[src/rtl/day_counter_if.sv]
// -----------------------------------------------------------------------------
// day_counter_if
// Groups the day counter's calendar-side signals into one bundle.
//   Inputs to the counter : ClkDay, DayOverPlus, DayOverMinus (one-cycle pulses),
//                           KeyPlus, KeyMinus (active-low buttons), EditMode,
//                           EditPos[2:0], screen[1:0], months[6:0], years[13:0]
//   Outputs of the counter: days[6:0], ClkMonth, MonthOverPlus, MonthOverMinus
// master : the environment (hour/month/year counters, keys, edit controller)
// slave  : the day counter itself
// -----------------------------------------------------------------------------
interface day_counter_if;
    logic        ClkDay;
    logic        DayOverPlus;
    logic        DayOverMinus;
    logic        KeyPlus;
    logic        KeyMinus;
    logic        EditMode;
    logic [2:0]  EditPos;
    logic [1:0]  screen;
    logic [6:0]  months;
    logic [13:0] years;
    logic [6:0]  days;
    logic        ClkMonth;
    logic        MonthOverPlus;
    logic        MonthOverMinus;

    modport master (
        output ClkDay, DayOverPlus, DayOverMinus, KeyPlus, KeyMinus,
        output EditMode, EditPos, screen, months, years,
        input  days, ClkMonth, MonthOverPlus, MonthOverMinus
    );

    modport slave (
        input  ClkDay, DayOverPlus, DayOverMinus, KeyPlus, KeyMinus,
        input  EditMode, EditPos, screen, months, years,
        output days, ClkMonth, MonthOverPlus, MonthOverMinus
    );
endinterface

[src/rtl/day_counter.sv]
// -----------------------------------------------------------------------------
// day_counter
// Day-of-month counter between the hour counter and the month counter.
// Advances on the hour counter's day carry (run mode), steps on time-zone
// shift pulses and on Edit Mode key presses (edit mode), and generates the
// month counter's carry / time-zone overflow pulses. All outputs registered.
//
// Ports:
//   clk    in  main clock, rising edge
//   reset  in  asynchronous, active-low reset
//   bus    day_counter_if.slave (see interface for the signal list)
//
// Configuration macro:
//   DAY_LEAP_YEAR_EN  defined    : February has 29 days in leap years
//                     undefined  : February is always 28 days, years unused
// -----------------------------------------------------------------------------
module day_counter (
    input  logic          clk,
    input  logic          reset,
    day_counter_if.slave  bus
);

    // Month length; anything outside 1..12 is treated as a 31-day month.
    function automatic logic [6:0] month_len(input logic [6:0] m, input logic leap);
        case (m)
            7'd2:                    month_len = leap ? 7'd29 : 7'd28;
            7'd4, 7'd6, 7'd9, 7'd11: month_len = 7'd30;
            default:                 month_len = 7'd31;
        endcase
    endfunction

    logic leap;

`ifdef DAY_LEAP_YEAR_EN
    assign leap = ((bus.years % 14'd4) == 14'd0) &&
                  (((bus.years % 14'd100) != 14'd0) || ((bus.years % 14'd400) == 14'd0));
`else
    logic unused_years;
    assign unused_years = ^bus.years;
    assign leap         = 1'b0;
`endif

    logic [6:0] max_days;
    logic [6:0] prev_max;

    assign max_days = month_len(bus.months, leap);
    // January's predecessor is December.
    assign prev_max = (bus.months == 7'd1) ? 7'd31 : month_len(bus.months - 7'd1, leap);

    // State
    logic [6:0] days_q,         days_d;
    logic       clk_month_q,    clk_month_d;
    logic       over_plus_q,    over_plus_d;
    logic       over_minus_q,   over_minus_d;
    logic       key_plus_q,     key_plus_d;
    logic       key_minus_q,    key_minus_d;

    logic plus_fall;
    logic minus_fall;
    logic key_ok;

    // Keys are active-low: a press is a 1 -> 0 transition against last cycle.
    assign plus_fall  = key_plus_q  & ~bus.KeyPlus;
    assign minus_fall = key_minus_q & ~bus.KeyMinus;
    assign key_ok     = bus.EditMode && (bus.screen == 2'd1) && (bus.EditPos == 3'd0);

    always_comb begin
        // NOTE: every signal written here gets a default first, so no path
        // through the if-chain can leave one unassigned and infer a latch.
        days_d       = days_q;
        clk_month_d  = 1'b0;
        over_plus_d  = 1'b0;
        over_minus_d = 1'b0;
        key_plus_d   = bus.KeyPlus;
        key_minus_d  = bus.KeyMinus;

        // Forward steps roll over at ">= max" so a day left above max by a
        // month edit still wraps to 1 instead of leaving the 1..31 range.
        if (bus.ClkDay && !bus.EditMode) begin
            if (days_q >= max_days) begin
                days_d      = 7'd1;
                clk_month_d = 1'b1;
            end else begin
                days_d = days_q + 7'd1;
            end
        end else if (bus.DayOverPlus && bus.EditMode) begin
            if (days_q >= max_days) begin
                days_d      = 7'd1;
                over_plus_d = 1'b1;
            end else begin
                days_d = days_q + 7'd1;
            end
        end else if (bus.DayOverMinus && bus.EditMode) begin
            if (days_q == 7'd1) begin
                days_d       = prev_max;
                over_minus_d = 1'b1;
            end else begin
                days_d = days_q - 7'd1;
            end
        end else if (plus_fall && key_ok) begin
            days_d = (days_q >= max_days) ? 7'd1 : days_q + 7'd1;
        end else if (minus_fall && key_ok) begin
            days_d = (days_q == 7'd1) ? max_days : days_q - 7'd1;
        end else if (!bus.EditMode && (days_q > max_days)) begin
            // Deferred clamp after a month edit made the day invalid.
            days_d = max_days;
        end
    end

    // NOTE: state registers use non-blocking assignments so every flop samples
    // the pre-edge values, independent of statement order.
    always_ff @(posedge clk or negedge reset) begin
        if (!reset) begin
            days_q       <= 7'd1;
            clk_month_q  <= 1'b0;
            over_plus_q  <= 1'b0;
            over_minus_q <= 1'b0;
            key_plus_q   <= 1'b1;
            key_minus_q  <= 1'b1;
        end else begin
            days_q       <= days_d;
            clk_month_q  <= clk_month_d;
            over_plus_q  <= over_plus_d;
            over_minus_q <= over_minus_d;
            key_plus_q   <= key_plus_d;
            key_minus_q  <= key_minus_d;
        end
    end

    assign bus.days           = days_q;
    assign bus.ClkMonth       = clk_month_q;
    assign bus.MonthOverPlus  = over_plus_q;
    assign bus.MonthOverMinus = over_minus_q;

endmodule

[src/flat_wrapper.sv]
// flat-port wrapper written by rule: the top's interface ports become plain ports
module day_counter_flat 
  (clk, reset, bus_ClkDay, bus_DayOverPlus, bus_DayOverMinus, bus_KeyPlus, bus_KeyMinus, bus_EditMode, bus_EditPos, bus_screen, bus_months, bus_years, bus_days, bus_ClkMonth, bus_MonthOverPlus, bus_MonthOverMinus);
  day_counter_if bus_i ();
  input  logic clk;
  input  logic reset;
  input wire logic [$bits(bus_i.ClkDay)-1:0] bus_ClkDay;
  input wire logic [$bits(bus_i.DayOverPlus)-1:0] bus_DayOverPlus;
  input wire logic [$bits(bus_i.DayOverMinus)-1:0] bus_DayOverMinus;
  input wire logic [$bits(bus_i.KeyPlus)-1:0] bus_KeyPlus;
  input wire logic [$bits(bus_i.KeyMinus)-1:0] bus_KeyMinus;
  input wire logic [$bits(bus_i.EditMode)-1:0] bus_EditMode;
  input wire logic [$bits(bus_i.EditPos)-1:0] bus_EditPos;
  input wire logic [$bits(bus_i.screen)-1:0] bus_screen;
  input wire logic [$bits(bus_i.months)-1:0] bus_months;
  input wire logic [$bits(bus_i.years)-1:0] bus_years;
  output wire logic [$bits(bus_i.days)-1:0] bus_days;
  output wire logic [$bits(bus_i.ClkMonth)-1:0] bus_ClkMonth;
  output wire logic [$bits(bus_i.MonthOverPlus)-1:0] bus_MonthOverPlus;
  output wire logic [$bits(bus_i.MonthOverMinus)-1:0] bus_MonthOverMinus;
  assign bus_i.ClkDay = bus_ClkDay;
  assign bus_i.DayOverPlus = bus_DayOverPlus;
  assign bus_i.DayOverMinus = bus_DayOverMinus;
  assign bus_i.KeyPlus = bus_KeyPlus;
  assign bus_i.KeyMinus = bus_KeyMinus;
  assign bus_i.EditMode = bus_EditMode;
  assign bus_i.EditPos = bus_EditPos;
  assign bus_i.screen = bus_screen;
  assign bus_i.months = bus_months;
  assign bus_i.years = bus_years;
  assign bus_days = bus_i.days;
  assign bus_ClkMonth = bus_i.ClkMonth;
  assign bus_MonthOverPlus = bus_i.MonthOverPlus;
  assign bus_MonthOverMinus = bus_i.MonthOverMinus;
  day_counter u_core (.clk(clk), .reset(reset), .bus(bus_i));
endmodule
[config.mk]
export PLATFORM = asap7
export DESIGN_NAME = day_counter_flat
export DESIGN_NICKNAME = d
export VERILOG_FILES = /design/src/rtl/day_counter_if.sv /design/src/rtl/day_counter.sv /design/src/flat_wrapper.sv
export SDC_FILE = /design/constraint.sdc
export NUM_CORES = 1
export LEC_CHECK = 0
export BUFFER_PORTS_ARGS = -buffer_cell BUFx2_ASAP7_75t_R
export CAP_MARGIN = 20
export CORE_AREA = 2 2 9.4 9.6
export CORNER = WC
export CTS_BUF_LIST = BUFx4_ASAP7_75t_R BUFx8_ASAP7_75t_R
export DETAILED_ROUTE_END_ITERATION = 12
export DIE_AREA = 0 0 11.4 11.6
export REMOVE_ABC_BUFFERS = 1
export SYNTH_ARGS = -nofsm -noshare
export SYNTH_HDL_FRONTEND = slang
export SYNTH_SLANG_ARGS = --single-unit
export TNS_END_PERCENT = 100
[constraint.sdc]
# times in ps, capacitances in fF
create_clock -name clk -period 460 [get_ports clk]
set_clock_uncertainty 15 [all_clocks]
set_input_delay 69 -clock clk [delete_from_list [all_inputs] [get_ports clk]]
set_output_delay 69 -clock clk [all_outputs]
set_load 0.5 [all_outputs]
==> flow_summary_export.csv <==
group,metric,value,unit
outcome,outcome,"completed",
yosys,synth-main-ff-cell,"DFFASRHQNx1",
critical_path,end_kind,"register",
final_layout,mostFrequentLayoutCell,"BUFx2",
final_layout,antennaDiodeCount,0,
critical_path,start_kind,"register",
min_path,hp-class,"in -> async",
global_route,grtUsageTotal,0.03387,
floorplanning,die_w,11.40,µm
yosys,synth-seq-cells,12,
global_route,grt_overflow,0,
sta,slew_headroom,0.7151,
drt,drc,0,
run,drv_cap,0,
sta,fin_crit,449.2,ps
floorplanning,num_io_pins,44,
drt,routed-wl-m4,26,µm
sta,fmax,2226,MHz
critical_path,worstPathMaxFanout,6,
global_route,grt_max_degree,13,
sta,tightest_slew,91.16,ps
final_layout,utilization,0.4101,
sta,finalSetupViolCount,0,
drt,wl_m2,135,µm
yosys,ys_seq_area_frac,0.2921,
yosys,ys_warn_count,1,
power_and_ir_drop,power.density,6217,nW/µm²
critical_path,critPathKind,"reg -> reg",
clock_tree,cts_tree,"built",
place,portBuffers,29,
floorplanning,std_cell_rows,27,
place,place_hpwl,322,µm
clock_tree,path_clk_slew,26,ps
clock_tree,clk-insertion-delay-late,69,ps
floorplanning,core_area,53.54,µm²
global_route,grt_first_pass_wirelength,603,µm
yosys,syn_area,15.57,µm²
floorplanning,dieArea,132.2,µm²
clock_tree,numCtsBuffers,3,
drt,wl_m3,184,µm
place,placed_area,21.10,µm²
sta,min_period_over_period,0.9766,
yosys,syn_avg_cell_area,0.1189,µm²
yosys,synthCells,131,
clock_tree,cts_num_sinks,12,
sta,report.final.slew_viol_count,0,
drt,drt_iter0_drc,11,
drt,first_pass_iters,5,
final_layout,stdcell_area,21.96,µm²
power_and_ir_drop,p_leak,238.4,nW
drt,drt_wl_total,374,µm
final_layout,mostFrequentLayoutCells,"48 x BUFx2, 22 x INVx1, 12 x DFFASRHQNx1, 12 x TIEHIx1, 11 x OR3x1",
drt,vias,1441,
global_route,grt_pass1_vias,1346,
sta,hold_viol,0,
final_layout,drive_above_1_share,0.4592,
drt,wl_per_cell,1.496,µm
clock_tree,cts_root_buf,"BUFx4",
final_layout,area_growth,41.02,%
floorplanning,start_util,0.2908,
drt,ant_nets,0,
yosys,synth_async_sr_flop_share,1.000,
yosys,yosysUniqueCellTypes,31,
final_layout,fin_nets,231,
sta,grt_setup_unrepaired,"yes",
place,gp_congestion,0.5162,
floorplanning,die_h,11.60,µm
critical_path,worstPathRequired,485,ps
clock_tree,clockBufferDepth,2,
power_and_ir_drop,ir_drop,1.104,mV
critical_path,reg2reg_slack,11,ps
drt,viasPerCell,5.764,
clock_tree,cts_htree_levels,1,
critical_path,critPathArrivalTime,475,ps
what timing repair did:
| item | in CTS | in global routing |
|---|---|---|
| endpoints found under the hold margin | 11 | 0 |
| hold buffers | 3 | 0 |
| resized for setup | 0 | 3 |
| endpoints found under the setup margin | 2 | 5 |
| pin swaps | 1 | 5 |
| setup buffers | 1 | 0 |
Yosys cell counts, types with 2 or more instances:
library cell   n  area, µm²
AND3x1         8     0.6998
AO22x1         2     0.2624
OR4x1          3     0.3062
OAI21x1        4     0.4666
OA21x2         8     0.8165
OA211x2        2     0.2333
AND4x1         4     0.4082
OR3x1         11     0.9623
AO221x1        2     0.2916
BUFx2          4     0.2916
INVx1         22     0.9623
NAND2x1        7     0.6124
DFFASRHQNx1   12      4.549
AOI21x1        2     0.2333
OR2x2          4     0.3499
AO21x1         5     0.4374
OR5x1          4     0.4666
NOR2x1         3     0.2624
OA31x2         2     0.4374
AO32x1         3     0.3499
AND2x2         9     0.7873
logic make-up (layout without fill, tap and decap cells):
group / Yosys count / in the layout / synth area share
other: 1 / 12 / 0.002809
DFF: 12 / 12 / 0.2921
and+or+nand+nor: 55 / 55 / 0.3287
buffers and inverters: 27 / 81 / 0.08989
AOI/OAI and AO/OA: 34 / 34 / 0.2659
xor gates and xnor gates: 2 / 2 / 0.02060
area by class of cell:
| type | count | area, µm² |
|---|---|---|
| tap | 54 | 1.575 |
| fill | 321 | 31.58 |
| inverter | 22 | 0.9623 |
| tie | 12 | 0.5249 |
| timing repair buffer | 55 | 4.287 |
| clock buffer | 4 | 0.4811 |
| sequential | 12 | 4.549 |
| multi-input combinational | 91 | 9.579 |
sequential cells by signal (all words and copies together) (netlist names):
| register | cells |
|---|---|
| u_core.bus.ClkMonth | 1 |
| u_core.bus.MonthOverMinus | 1 |
| u_core.bus.MonthOverPlus | 1 |
| u_core.bus.days | 7 |
| u_core.key_minus_q | 1 |
| u_core.key_plus_q | 1 |
stage by stage:
stage	setup TNS, ps	setup slack [ps]	total power (W)	instances	hold slack [ps]
after CTS	0	3.986	0.0001364	250	10.63
after global placement	-318.7	-58.23	0.0001128	242	62.90
after global routing	-2.940	-2.057	0.0001427	250	10.85
after floorplan	-206.0	-38.81	0.00008613	137	11.16
after detailed placement	-334.3	-60.80	0.0001129	242	63.98
final	0	10.77	0.0001365	250	9.587
where the power goes:
part / switching [W] / internal [W]
Clock: 0.00000802 / 0.0000148
Combinational: 0.0000404 / 0.0000431
Sequential: 0.00000278 / 0.0000272
layer usage:
metal / part of all wire / GRT usage / up-vias
M1: - / - / 585
M2: 0.36 / 0.07023 / 755
M3: 0.49 / 0.06756 / 77
M4: 0.070 / 0.006751 / 24
M5: 0.072 / 0.02025 / 0
M6: 0 / 0 / 0
M7: 0 / 0 / -
critical path, cell delays in order (launching register included):
cell         delay, ps
DFFASRHQNx1         94
OR3x1               55
OR5x1               63
OA21x2              39
OA211x2             74
NOR2x2              34
OA31x2              45
final timing paths:
check | from | end | cells after the start
setup reg to reg | u_core.bus.days[2] | u_core.bus.days[1] | 6
min in group clk | bus_ClkDay | u_core.bus.ClkMonth | 2
hold / removal | reset | u_core.bus.days[5] | 2
max in group asynchronous | reset | u_core.key_minus_q | 2
setup / recovery | u_core.bus.days[2] | u_core.bus.days[1] | 6
hold reg to reg | u_core.bus.days[4] | u_core.bus.days[4] | 2
Note: power is estimated with default switching activity, not from simulation.
